$ cat config.mk
export PLATFORM = ihp-sg13g2
export DESIGN_NAME = rate_adapt_ctrl
export DESIGN_NICKNAME = d
export VERILOG_FILES = /design/src/rtl/rate_adapt_ctrl.sv
export SDC_FILE = /design/constraint.sdc
export NUM_CORES = 1
export LEC_CHECK = 0
export BUFFER_PORTS_ARGS = -buffer_cell sg13g2_buf_2
export CORE_UTILIZATION = 58
export DETAILED_ROUTE_END_ITERATION = 10
export PLACE_DENSITY = 0.8
export SYNTH_ARGS = -nofsm -noshare
export SYNTH_HDL_FRONTEND = slang
export SYNTH_SLANG_ARGS = --single-unit
$ cat constraint.sdc
create_clock -name i_GClk -period 1.4 [get_ports i_GClk]
set_input_delay 0.07 -clock i_GClk [delete_from_list [all_inputs] [get_ports i_GClk]]
set_output_delay 0.07 -clock i_GClk [all_outputs]
set_load 0.01 [all_outputs]
$ cat src/rtl/rate_adapt_ctrl.sv
// Rate-adaptation controller: drains and quiets the line, switches the applied
// speed, lets the adapter settle, and generates the byte-sampling strobe.
module rate_adapt_ctrl #(
  parameter int          QUIET_CYCLES  = 12,
  parameter logic [15:0] DRAIN_TIMEOUT = 16'd50000,
  parameter int          SETTLE_CYCLES = 200,
  parameter logic [1:0]  RESET_SPEED   = 2'b10
) (
  input  logic       i_GClk,
  input  logic       i_Reset,
  input  logic [1:0] i2_SpeedReq,
  input  logic       i_SpeedReqValid,
  output logic       o_SpeedReqAck,
  output logic       o_ReqErr,
  input  logic       i_TxEN,
  input  logic       i_TxER,
  input  logic       i_RxEN,
  input  logic       i_RxER,
  output logic [1:0] o2_Speed,
  output logic       o_SamplingClk,
  output logic       o_TxHold,
  output logic       o_ForceSwitch,
  output logic [1:0] o2_State
);

  localparam int IW = $clog2(QUIET_CYCLES + 1);
  localparam int SW = $clog2(SETTLE_CYCLES + 1);

  typedef enum logic [1:0] {
    ST_RUN    = 2'd0,
    ST_DRAIN  = 2'd1,
    ST_SWITCH = 2'd2,
    ST_SETTLE = 2'd3
  } state_t;

  state_t          state;
  logic [1:0]      reqSpeed;
  logic [6:0]      divCnt;
  logic [6:0]      divNext;
  logic [6:0]      divTop;
  logic [IW-1:0]   idleCnt;
  logic [15:0]     tmoCnt;
  logic [SW-1:0]   settleCnt;
  logic            firstCyc;
  logic            ackDly;
  logic            activity;
  logic            reqBlock;

  assign o2_State = state;
  assign activity = i_TxEN | i_TxER | i_RxEN | i_RxER;

  // Handshake: the requester holds valid and code stable until it samples the
  // one-cycle ack; valid is not looked at in the ack cycle or the one after it.
  assign reqBlock = o_SpeedReqAck | ackDly;

  assign divTop = (o2_Speed == 2'b00) ? 7'd99 : 7'd9;

  // The strobe is registered alongside the counter so it is high exactly when
  // the visible count is zero; the first post-reset cycle holds the count at 0.
  always_comb begin
    divNext = divCnt + 7'd1;
    if (firstCyc || o2_Speed[1]) divNext = '0;
    else if (divCnt >= divTop)   divNext = '0;
  end

  always_ff @(posedge i_GClk) begin
    if (i_Reset) begin
      state         <= ST_RUN;
      o2_Speed      <= RESET_SPEED;
      reqSpeed      <= RESET_SPEED;
      divCnt        <= '0;
      idleCnt       <= '0;
      tmoCnt        <= '0;
      settleCnt     <= '0;
      firstCyc      <= 1'b1;
      ackDly        <= 1'b0;
      o_SamplingClk <= 1'b0;
      o_SpeedReqAck <= 1'b0;
      o_ReqErr      <= 1'b0;
      o_TxHold      <= 1'b0;
      o_ForceSwitch <= 1'b0;
    end else begin
      firstCyc      <= 1'b0;
      ackDly        <= o_SpeedReqAck;
      o_SpeedReqAck <= 1'b0;
      o_ReqErr      <= 1'b0;
      o_ForceSwitch <= 1'b0;
      divCnt        <= divNext;
      o_SamplingClk <= (divNext == 7'd0);
      case (state)
        ST_RUN: begin
          o_TxHold  <= 1'b0;
          idleCnt   <= '0;
          tmoCnt    <= '0;
          settleCnt <= '0;
          if (i_SpeedReqValid && !reqBlock) begin
            if (i2_SpeedReq == 2'b11) begin
              o_SpeedReqAck <= 1'b1;
              o_ReqErr      <= 1'b1;
            end else if (i2_SpeedReq == o2_Speed) begin
              o_SpeedReqAck <= 1'b1;
            end else begin
              reqSpeed <= i2_SpeedReq;
              o_TxHold <= 1'b1;
              state    <= ST_DRAIN;
            end
          end
        end
        ST_DRAIN: begin
          o_TxHold <= 1'b1;
          tmoCnt   <= tmoCnt + 16'd1;
          idleCnt  <= activity ? '0 : idleCnt + 1'b1;
          // Current-cycle activity vetoes the quiet switch, so no frame is cut.
          if (!activity && idleCnt == IW'(QUIET_CYCLES - 1)) begin
            state <= ST_SWITCH;
          end else if (tmoCnt == DRAIN_TIMEOUT - 16'd1) begin
            o_ForceSwitch <= 1'b1;
            state         <= ST_SWITCH;
          end
        end
        ST_SWITCH: begin
          o2_Speed      <= reqSpeed;
          divCnt        <= '0;
          o_SamplingClk <= 1'b1;
          idleCnt       <= '0;
          tmoCnt        <= '0;
          state         <= ST_SETTLE;
        end
        ST_SETTLE: begin
          if (settleCnt == SW'(SETTLE_CYCLES - 1)) begin
            settleCnt     <= '0;
            o_SpeedReqAck <= 1'b1;
            o_TxHold      <= 1'b0;
            state         <= ST_RUN;
          end else begin
            settleCnt <= settleCnt + 1'b1;
          end
        end
        default: state <= ST_RUN;
      endcase
    end
  end

endmodule

=== Word-level counts from Yosys, hierarchy flattened ===
Cells that the tools add are included.

* Bits in registers: 48

* $add $sub $neg: 4
* Bitwise operators: 9
* Order comparisons: 1
* Reductions and logical operators: 18
* Equal/unequal tests: 13
* Mux-type cells: 29

{| class="wikitable"
|+ Operators by type and width
! operator !! number
|-
| $pmux W16 S2 || 1
|-
| $mux W7 || 3
|-
| $add A16 B1 Y16 const B || 1
|-
| $eq A16 B16 Y1 const B || 1
|-
| $pmux W8 S2 || 1
|-
| $mux W1 || 12
|-
| $mux W2 || 6
|-
| $add A8 B1 Y8 const B || 1
|-
| $eq A8 B8 Y1 const B || 1
|-
| $mux W8 || 1
|-
| $ne A2 B2 Y1 const B || 4
|-
| $pmux W2 S4 || 1
|-
| $pmux W4 S2 || 1
|-
| $add A7 B1 Y7 const B || 1
|-
| $ge A7 B7 Y1 || 1
|-
| $logic_not A7 Y1 || 1
|-
| $eq A2 B2 Y1 const B || 3
|-
| $reduce_or A3 Y1 || 2
|-
| $not A1 Y1 || 5
|-
| $reduce_and A5 Y1 || 1
|-
| $add A4 B1 Y4 const B || 1
|-
| $eq A4 B4 Y1 const B || 1
|-
| $logic_not A2 Y1 || 2
|-
| $mux W4 || 1
|-
| 14 further kinds || 21
|}

=== Longest topological paths before layout ===
Gate-level depths: netlist of the first run.

* Word-level depth: 7
* Mapped depth: 7
* Depth with buffers taken out: 5

=== Least setup slack after synthesis of the first run ===
No wires, ideal clock.

* Path type: flip-flop to flip-flop
* Start point: register state[1] (netlist: o2_State[1])
* End point: register tmoCnt[13]
* Arrival time: 988 ps
* Required time: 1278 ps
* Cell stages (with the launch flop): 7
* Setup slack: 289 ps
* Clock period less this slack: 1111 ps
* Path buffers: 1
* Cell sequence: dfrbpq_1 buf_8 nand2b_2 nor4_2 nand4_1 xor2_1 nor2_1

* Word-level cells in the longest chain between the ends: 3
* Elaborated cells on any way between the ends: 6
* Those cells by class: 2 x eq/ne; 1 x mux; 3 x reduce/logical

{| class="wikitable"
|+ RTL lines
! element !! line !! RTL
|-
| start, declared || 36 || <nowiki>state_t state;</nowiki>
|-
| start signal, assigned || 68 || <nowiki>state <= ST_RUN;</nowiki>
|-
| start signal, assigned || 105 || <nowiki>state <= ST_DRAIN;</nowiki>
|-
| start signal, assigned || 115 || <nowiki>state <= ST_SWITCH;</nowiki>
|-
| $eq A2 B2 Y1 or $logic_not A2 Y1 (tied branches) || 90 || <nowiki>case (state)</nowiki>
|-
| $reduce_or A2 Y1 (no line) || n/a ||
|-
| $pmux W16 S2 or $reduce_bool A2 Y1 (tied branches) || n/a ||
|-
| end signal, assigned || 111 || <nowiki>tmoCnt <= tmoCnt + 16'd1;</nowiki>
|-
| end, declared || 42 || <nowiki>logic [15:0] tmoCnt;</nowiki>
|}

Parallel ways exist; a longest one is shown, timed or not.
A chain may end at the register's enable or synchronous reset.

=== Worst setup path in the final report of the first run ===
* Start point: register tmoCnt[1]
* End point: register tmoCnt[13]

* Word-level cells in the longest chain between the ends: 2

{| class="wikitable"
|+ RTL lines
! element !! line
|-
| $add A16 B1 Y16 || 111
|-
| $pmux W16 S2 || 90
|}

Every way passes these cells.

==> results.cfg, run 1 <==
[outcome]
outcome = finished clean

[floorplan]
initial_core_util_pct = 59.52
die_x_um = 123.5
ioPinCount = 18
nWellTaps = 0
die_area_um2 = 15260
die-height_um = 123.5
core-area_um2 = 7637
std_cell_rows = 23

[sta]
drv_fanout = 0
grt_setup_unrepaired = no
tns_ns = 0
setup_viol = 0
slew_headroom_pct = 87.66
timing.fmax_ghz = 0.8151
period_minus_slack_ns = 1.227
hold_violations = 0
finalCritPeriodShare_pct = 87.63
fin_skew_ns = 0.006296
worst_pin_slew_ns = 0.3094
slew_viol_final = 0

[synth]
synth_area_leader_cell = dfrbpq_1
synth.avg_cell_area_um2 = 16.23
synth-main-ff-cell = dfrbpq_1
synth_cell_types = 27
ys_top_cells_by_area = dfrbpq_1 (52%), a21oi_1 (4.8%), xor2_1 (4.5%), nor2_1 (4.3%), nand2_1 (3.7%)
ys_warn_count = 1
yosysSeqAreaShare_pct = 51.74
synth-seq-cells = 48
synth_area_um2 = 4545
synth_cells = 280
synth.top_cell.area_share_pct = 51.74

[routing]
wl_per_cell_um = 19.24
via_count = 1992
wl_metal2_um = 3838
ant_nets = 0
dr_wl_metal4_um = 278
wl_metal3_um = 2807
drc_errors = 0
via_per_inst = 5.533
first_pass_iters = 4
routed_wl_um = 6925
drtIter0Drc = 111

[power_and_ir_drop]
p_per_area_nw_per_um2 = 554.8
vdd.ir_drop.worst_mv = 4.787
p_total_mw = 2.893
leakage_nw = 172.6

[clock_tree]
clkSinkCount = 48
clkSlewWorstSetupHoldPaths_ns = 0.05
root_buffer = buf_4
clockBufferDepth = 2
cts_made_buffers = 9
ctsResizeCount = 0
postCtsSetupBuffers = 0
cts_tree = built
insertion_delay_ns = 0.23
h-tree-depth = 3

[global_routing]
grt_pass1_vias = 2067
grt_pass1_wl_um = 11630
grt_overflow_total = 0
grt_start_max_net_pins = 9
track_usage_pct = 6.576
grt_antenna_before_repair = 0

[worst_setup_path]
critPathTopFamily = simple AND/OR/NAND/NOR gates
critPathMaxFanout = 7
critical-path-slowest-cell = nor4_2
crit_chain = nand4_1 -> nor4_2 -> nand4_1 -> xor2_1 -> nor2_1
max_stage_delay_ns = 0.30
crit_path_end_kind = flop
arrival_ns = 1.34
crit_top_cell = nand4_1
crit_type = reg2reg
crit_required_ns = 1.51
cp-start-kind = flop
critical_path_buf_inv_count = 0

[place]
place_congestion = 0.4772
place_hpwl_um = 5265
placed_area_um2 = 5068
portBuffers = 17
placedCellCount = 350

[final_layout]
finalNetCount = 371
fillers = 370
final_cells = 360
layout-drive-gt1-share_pct = 8.333
syn_to_final_growth_pct = 14.73
design_area_um2 = 5215
n_antenna_cell = 0

[job]
drv_cap = 0

[hold_path]
worstHoldPathType = in2reg
==> stage by stage <==
| stage | setup slack [ns] | hold WS [ns] | util [%] |
|---|---|---|---|
| 2_1_floorplan | 0.2895 | 0.1022 | - |
| 6_report | 0.1732 | 0.03674 | 68.28 |
| 5_1_grt | 0.04316 | 0.01729 | 68.28 |
| 3_3_place_gp | 0.2513 | 0.2042 | 66.36 |
| 4_1_cts | 0.1777 | 0.01814 | 68.28 |
| 3_5_place_dp | 0.1908 | 0.2104 | 66.36 |
==> sequential cells by signal, indices dropped and copies added (netlist names) <==
register and cells:
o_TxHold 1, settleCnt 8, idleCnt 4, divCnt 7
o_SamplingClk 1, o_ReqErr 1, ackDly 1, o2_State 2
tmoCnt 16, reqSpeed 2, o2_Speed 2, firstCyc 1
o_ForceSwitch 1, o_SpeedReqAck 1
==> cell type report <==
cell class	instances	area [um2]	area share [%]
flip-flops and latches	48	2351	45.09
multi-input cells	207	2021	38.76
tie cells	48	348.4	6.681
repair buffers	33	281.2	5.393
clock buffers	9	130.6	2.505
inverters	15	81.65	1.566
==> cell usage after synthesis, drive strengths merged (9+ instances only) <==
cell	n
nand2	23
inv	15
nor2	27
and2	11
dfrbpq	48
nor3	13
nand4	10
nand2b	10
o21ai	17
xor2	14
buf	9
a21oi	24
nor2b	12
nand3	16
==> report_power, final <==
group | internal [mW] | switching, mW | total, mW
Sequential | 1.94 | 0.0541 | 1.99
Combinational | 0.144 | 0.239 | 0.383
Clock | 0.236 | 0.280 | 0.517
Total | 2.32 | 0.574 | 2.89
==> cells by family (layout without fill, tap and decap cells) <==
kind of cell / count (synthesis) / count (layout) / synth area share [%]
AO/OA/AOI/OAI: 44 / 44 / 8.941
XOR/XNOR: 22 / 22 / 7.026
buffers and inverters: 24 / 57 / 3.633
flip-flops: 48 / 48 / 51.74
multiplexers: 1 / 1 / 0.3992
other: 1 / 48 / 0.1597
AND/OR/NAND/NOR: 140 / 140 / 28.10
==> routing by layer <==
| metal | track usage [%] | part of all wire, % |
|---|---|---|
| Metal5 | 0 | 0 |
| Metal4 | 0 | 4.0 |
| Metal3 | 9.389 | 41 |
| Metal2 | 18.05 | 55 |
==> worst paths after layout <==
check                       from          to  slack [ns]  cells after the start
hold / removal    i2_SpeedReq[0]    o_ReqErr        0.04                      2
hold reg to reg        divCnt[0]   divCnt[0]        0.31                      1
setup / recovery       tmoCnt[1]  tmoCnt[13]        0.17                      5
setup reg to reg       tmoCnt[1]  tmoCnt[13]        0.17                      5
==> what timing repair did <==
item	in CTS	in global routing
endpoints found under the setup margin	0	0
hold buffers	1	0
hold endpoints to repair	2	0
==> cell usage in the layout, fill, tap and decap left out <==
cell type,count
and3_1,3
nand2_1,23
a21oi_1,24
nand3_1,16
nor3_1,13
nor4_1,6
a21o_1,1
and4_1,5
or2_1,2
nand2b_1,9
o21ai_1,17
dlygate4sd3_1,1
inv_1,15
tiehi,48
xor2_1,14
buf_2,18
buf_1,14
nor4_2,2
and2_1,11
buf_4,9
dfrbpq_1,48
nor2b_1,12
nand4_1,10
mux2_1,1
xnor2_1,8
nor2_1,27
nand2b_2,1
a22oi_1,2
==> worst register-to-register path, delay by kind of cell, from the launching register on <==
family / cells / stage delay, ns
flip-flops: 1 / 0.23
AND/OR/NAND/NOR: 4 / 0.75
XOR/XNOR: 1 / 0.13
(Power assumes the default switching activity.)
==> run 2: changes to the inputs <==
Settings changed: REMOVE_ABC_BUFFERS set to 1.
Clock period 1.4 ns to 1.6 ns, I/O delays scaled along.
==> run 2 against run 1 <==
  * Sequential share of layout area up 0.33 points
  * Non-clock buffer count shrank 5
  * Register-to-register slack improved by 0.15 ns
  * Utilization is 0.50 points lower
  * Global-route usage shrank 0.34 points
  * Clock power fell by 14%
  * Die area unchanged
  * Via count increased by 0.80%
  * First-iteration DRC count is 6.3% higher
==> results.cfg, run 2 (same netlist as run 1, synthesis figures left out) <==
[power_and_ir_drop]
power_frac_seq_pct = 69.5
pwr-share-clk_pct = 17.7
p_sw_share_pct = 19.19
leakage_nw = 169.2
p_per_area_nw_per_um2 = 483.6
power_frac_comb_pct = 12.8
p_total_mw = 2.504
intPower_mw = 2.023
switching_power_uw = 480.5
vdd.ir_drop.worst_mv = 2.760

[routing]
wl_metal3_um = 2695
ant_nets = 0
wl_per_cell_um = 18.26
via_count = 2008
wl_metal2_um = 3596
drtIter0Drc = 118
routed_wl_um = 6482
drc_errors = 0
via_per_inst = 5.656
first_pass_iters = 4
dr_wl_metal4_um = 191

[floorplan]
ioPinCount = 18
initial_core_util_pct = 59.52
die-height_um = 123.5
die_x_um = 123.5
nWellTaps = 0
std_cell_rows = 23
die_area_um2 = 15260
core-area_um2 = 7637

[final_layout]
largest_reg_flops = 16
reg_top3 = tmoCnt: 16 flops, settleCnt: 8 flops, divCnt: 7 flops
largest-register = tmoCnt
layout-drive-gt1-share_pct = 8.169
syn_to_final_growth_pct = 13.89
layout_common_cells = dfrbpq_1 (48), tiehi (48), nor2_1 (27)
n_antenna_cell = 0
finalNetCount = 366

[global_routing]
grt_start_max_net_pins = 9
track_usage_pct = 6.233
grt_pass1_wl_um = 11220
grt_pass1_vias = 1958
grt_overflow_total = 0
grt_antenna_before_repair = 0

[outcome]
outcome = finished clean

[hold_path]
min-delay-start = i2_SpeedReq[0]
hold_depth = 2
worstHoldPathType = in2reg
holdPathEnd = o_ReqErr

[worst_setup_path]
r2r-end = tmoCnt[15]
cp-start-kind = flop
ff2ff_path_depth = 5
critical-path-slowest-cell = nor4_2
crit_chain = nand4_1 -> nor4_2 -> nand3_1 -> xor2_1 -> nor2_1
crit_type = reg2reg
reg2reg_from = tmoCnt[3]
critPathMaxFanout = 7
critical_path_buf_inv_count = 0
r2r_slack_ns = 0.32
max_stage_delay_ns = 0.31
arrival_ns = 1.38
crit_path_end_kind = flop
crit_required_ns = 1.70
critPathTopFamily = simple AND/OR/NAND/NOR gates

[clock_tree]
clkSinkCount = 48
insertion_delay_ns = 0.22
postCtsSetupBuffers = 0
cts_tree = built
h-tree-depth = 3
cts_made_buffers = 9
clkSlewWorstSetupHoldPaths_ns = 0.04
root_buffer = buf_4
clockBufferDepth = 2

[sta]
slew_viol_final = 0
drv_fanout = 0
tns_ns = 0
period_minus_slack_ns = 1.282
grt_setup_unrepaired = no
finalCritPeriodShare_pct = 80.10
hold_violations = 0
fin_skew_ns = 0.002210
slew_headroom_pct = 83.39
worst_pin_slew_ns = 0.4164
timing.fmax_ghz = 0.7803
setup_viol = 0

[job]
drv_cap = 0

[place]
place_congestion = 0.4719
portBuffers = 17
place_hpwl_um = 4974
==> run 2: routing by layer <==
layer | share of wire [%] | track usage [%] | vias to the layer above
Metal5 | 0 | 0 | -
Metal3 | 42 | 9.137 | 40
Metal4 | 2.9 | 0 | 0
Metal1 | - | - | 1098
Metal2 | 55 | 16.79 | 870
==> run 2: worst max path at each step <==
stage / to / from / depth (start not counted)
5_1_grt: tmoCnt[15] / tmoCnt[1] / 5
6_report: tmoCnt[15] / tmoCnt[3] / 5
3_3_place_gp: o2_State[1] / settleCnt[4] / 4
4_1_cts: tmoCnt[15] / tmoCnt[2] / 5
2_1_floorplan: tmoCnt[13] / o2_State[1] / 5
3_5_place_dp: tmoCnt[15] / tmoCnt[2] / 5
==> run 2: final cells by class <==
cell class                      count  area [um2]
Tie cell                           48       348.4
Inverter                           15       81.65
Clock buffer                        9       130.6
Fill cell                         394        2460
Timing Repair Buffer               28       243.1
Sequential cell                    48        2351
Multi-Input combinational cell    207        2021
==> run 2: metrics by stage <==
step	utilization [%]	std cells	setup slack, ns	cell area (um2)	hold slack (ns)
floorplan	-	318	0.3976	4803	0.1122
global placement	65.86	345	0.4084	5030	0.2541
detailed placement	65.86	345	0.3848	5030	0.2618
CTS	67.57	354	0.3666	5160	0.01530
global route	67.78	355	0.2504	5176	0.03433
finish	67.78	355	0.3185	5176	0.05231
==> run 2: timing repair <==
item,in CTS,in global routing
hold endpoints to repair,0,1
gates resized for setup,0,0
hold buffers,0,1
==> run 2: power by group through the flow <==
stage	Combinational, mW	Sequential [mW]	Clock [mW]
global placement	0.311	1.76	0
finish	0.321	1.74	0.443
CTS	0.317	1.74	0.467
global route	0.362	1.74	0.509
floorplan	0.167	1.78	0
detailed placement	0.315	1.76	0
==> run 3: changes to the inputs <==
Clock period 1.6 ns to 1.26 ns, I/O delays scaled along.
==> run 3 against run 2 <==
  * First-iteration DRC count grew 22%
  * Count of clock-buffer cells in the layout is the same
  * Routed wire length grew 6.2%
  * Non-clock buffer count grew 12
  * Global-route usage grew 0.32 points
  * Die area is the same
  * Hold slack lost 0.040 ns
  * Largest cell class unchanged
==> results.cfg, run 3 (same netlist as run 1, synthesis figures left out) <==
[outcome]
outcome = finished clean

[floorplan]
nWellTaps = 0
die_area_um2 = 15260
die_x_um = 123.5
die-height_um = 123.5
initial_core_util_pct = 59.52
core-area_um2 = 7637
ioPinCount = 18
std_cell_rows = 23

[global_routing]
grt_antenna_before_repair = 0
grt_pass1_wl_um = 11670
grt_start_max_net_pins = 9
grt_overflow_total = 0
grt_pass1_vias = 2067
track_usage_pct = 6.556

[final_layout]
layout-drive-gt1-share_pct = 8.992
layout_common_cells = dfrbpq_1 (48), tiehi (48), nor2_1 (27)
reg_top3 = tmoCnt: 16 flops, settleCnt: 8 flops, divCnt: 7 flops
syn_to_final_growth_pct = 15.77
largest_reg_flops = 16
finalNetCount = 378
final_core_utilization_pct = 68.90
largest-register = tmoCnt
n_antenna_cell = 0

[routing]
wl_per_cell_um = 18.76
first_pass_iters = 4
drtIter0Drc = 144
via_count = 2059
via_per_inst = 5.610
ant_nets = 0
drc_errors = 0
routed_wl_um = 6885

[power_and_ir_drop]
p_per_area_nw_per_um2 = 610.7
p_total_mw = 3.213
vdd.ir_drop.worst_mv = 4.687
leakage_nw = 165.4

[clock_tree]
clkSlewWorstSetupHoldPaths_ns = 0.05
clkSinkCount = 48
root_buffer = buf_4
h-tree-depth = 3
clockBufferDepth = 2
hold_buffers = 0
cts_made_buffers = 9
insertion_delay_ns = 0.22
cts_tree = built

[sta]
period_minus_slack_ns = 1.156
finalCritPeriodShare_pct = 91.76
grt_setup_unrepaired = no
tns_ns = 0
setup_viol = 0
slew_headroom_pct = 85.66
hold_violations = 0
fin_skew_ns = 0.004739
drv_fanout = 0
slew_viol_final = 0
worst_pin_slew_ns = 0.3595
timing.fmax_ghz = 0.8649

[worst_setup_path]
critPathMaxFanout = 6
cp-start-kind = flop
crit_path_end_kind = flop
crit_required_ns = 1.36
crit_type = reg2reg
arrival_ns = 1.26

[place]
place_congestion = 0.4714
place_hpwl_um = 5263
portBuffers = 17

[job]
drv_cap = 0

[hold_path]
worstHoldPathType = in2reg
==> run 3: changes by cell type in the layout (fill, tap and decap cells not counted) <==
| cell | previous run | this run |
|---|---|---|
| buf_2 | 17 | 21 |
| dlygate4sd3_1 | 1 | 0 |
| buf_1 | 10 | 19 |
==> run 3: metal layers <==
metal / global-route usage [%] / up-vias / routed length, um
Metal1: - / 1118 / -
Metal2: 17.49 / 904 / 3759
Metal3: 9.734 / 37 / 2890
Metal4: 0 / 0 / 236
Metal5: 0 / - / 0
==> run 3: critical path, stage by stage, from the launching register on <==
cell and delay [ns]:
dfrbpq_1 0.23, nand4_1 0.10, buf_2 0.11, nor4_2 0.14, buf_2 0.13, buf_1 0.10, nand2_1 0.07, xor2_1 0.10
nor2_1 0.06
==> run 3: path summary, 6_finish.rpt <==
kind	startpoint	slack [ns]	to	cells past startpoint
hold / removal	i_Reset	0.01	o_SpeedReqAck	2
hold reg to reg	divCnt[0]	0.31	divCnt[0]	1
setup reg to reg	tmoCnt[1]	0.10	tmoCnt[9]	8
setup / recovery	tmoCnt[1]	0.10	tmoCnt[9]	8
==> run 3: cell type report <==
cell class | count | area [um2]
Timing Repair Buffer | 40 | 328.4
Sequential cell | 48 | 2351
Clock buffer | 9 | 130.6
Fill cell | 389 | 2375
Tie cell | 48 | 348.4
Inverter | 15 | 81.65
Multi-Input combinational cell | 207 | 2021
==> run 3: power by group <==
part,internal (mW),switching (mW)
clock,0.263,0.311
sequential,2.15,0.0572
combinational,0.165,0.263
total,2.58,0.632
==> run 3: stage by stage <==
| stage | setup slack [ns] | hold WS, ns | instance area [um2] | instances |
|---|---|---|---|---|
| final | 0.1038 | 0.01277 | 5262 | 367 |
| after global placement | 0.1540 | 0.2437 | 5113 | 356 |
| after CTS | 0.08243 | 0.007675 | 5244 | 365 |
| after global routing | 0.02607 | 0.01008 | 5262 | 367 |
| after floorplan | 0.05757 | 0.09523 | 4803 | 318 |
| after detailed placement | 0.1064 | 0.2484 | 5113 | 356 |
==> run 3: timing repair <==
action                     in CTS  in global routing
setup endpoints to repair       0                  5
setup buffers                   0                  2
gates resized for setup         0                  0
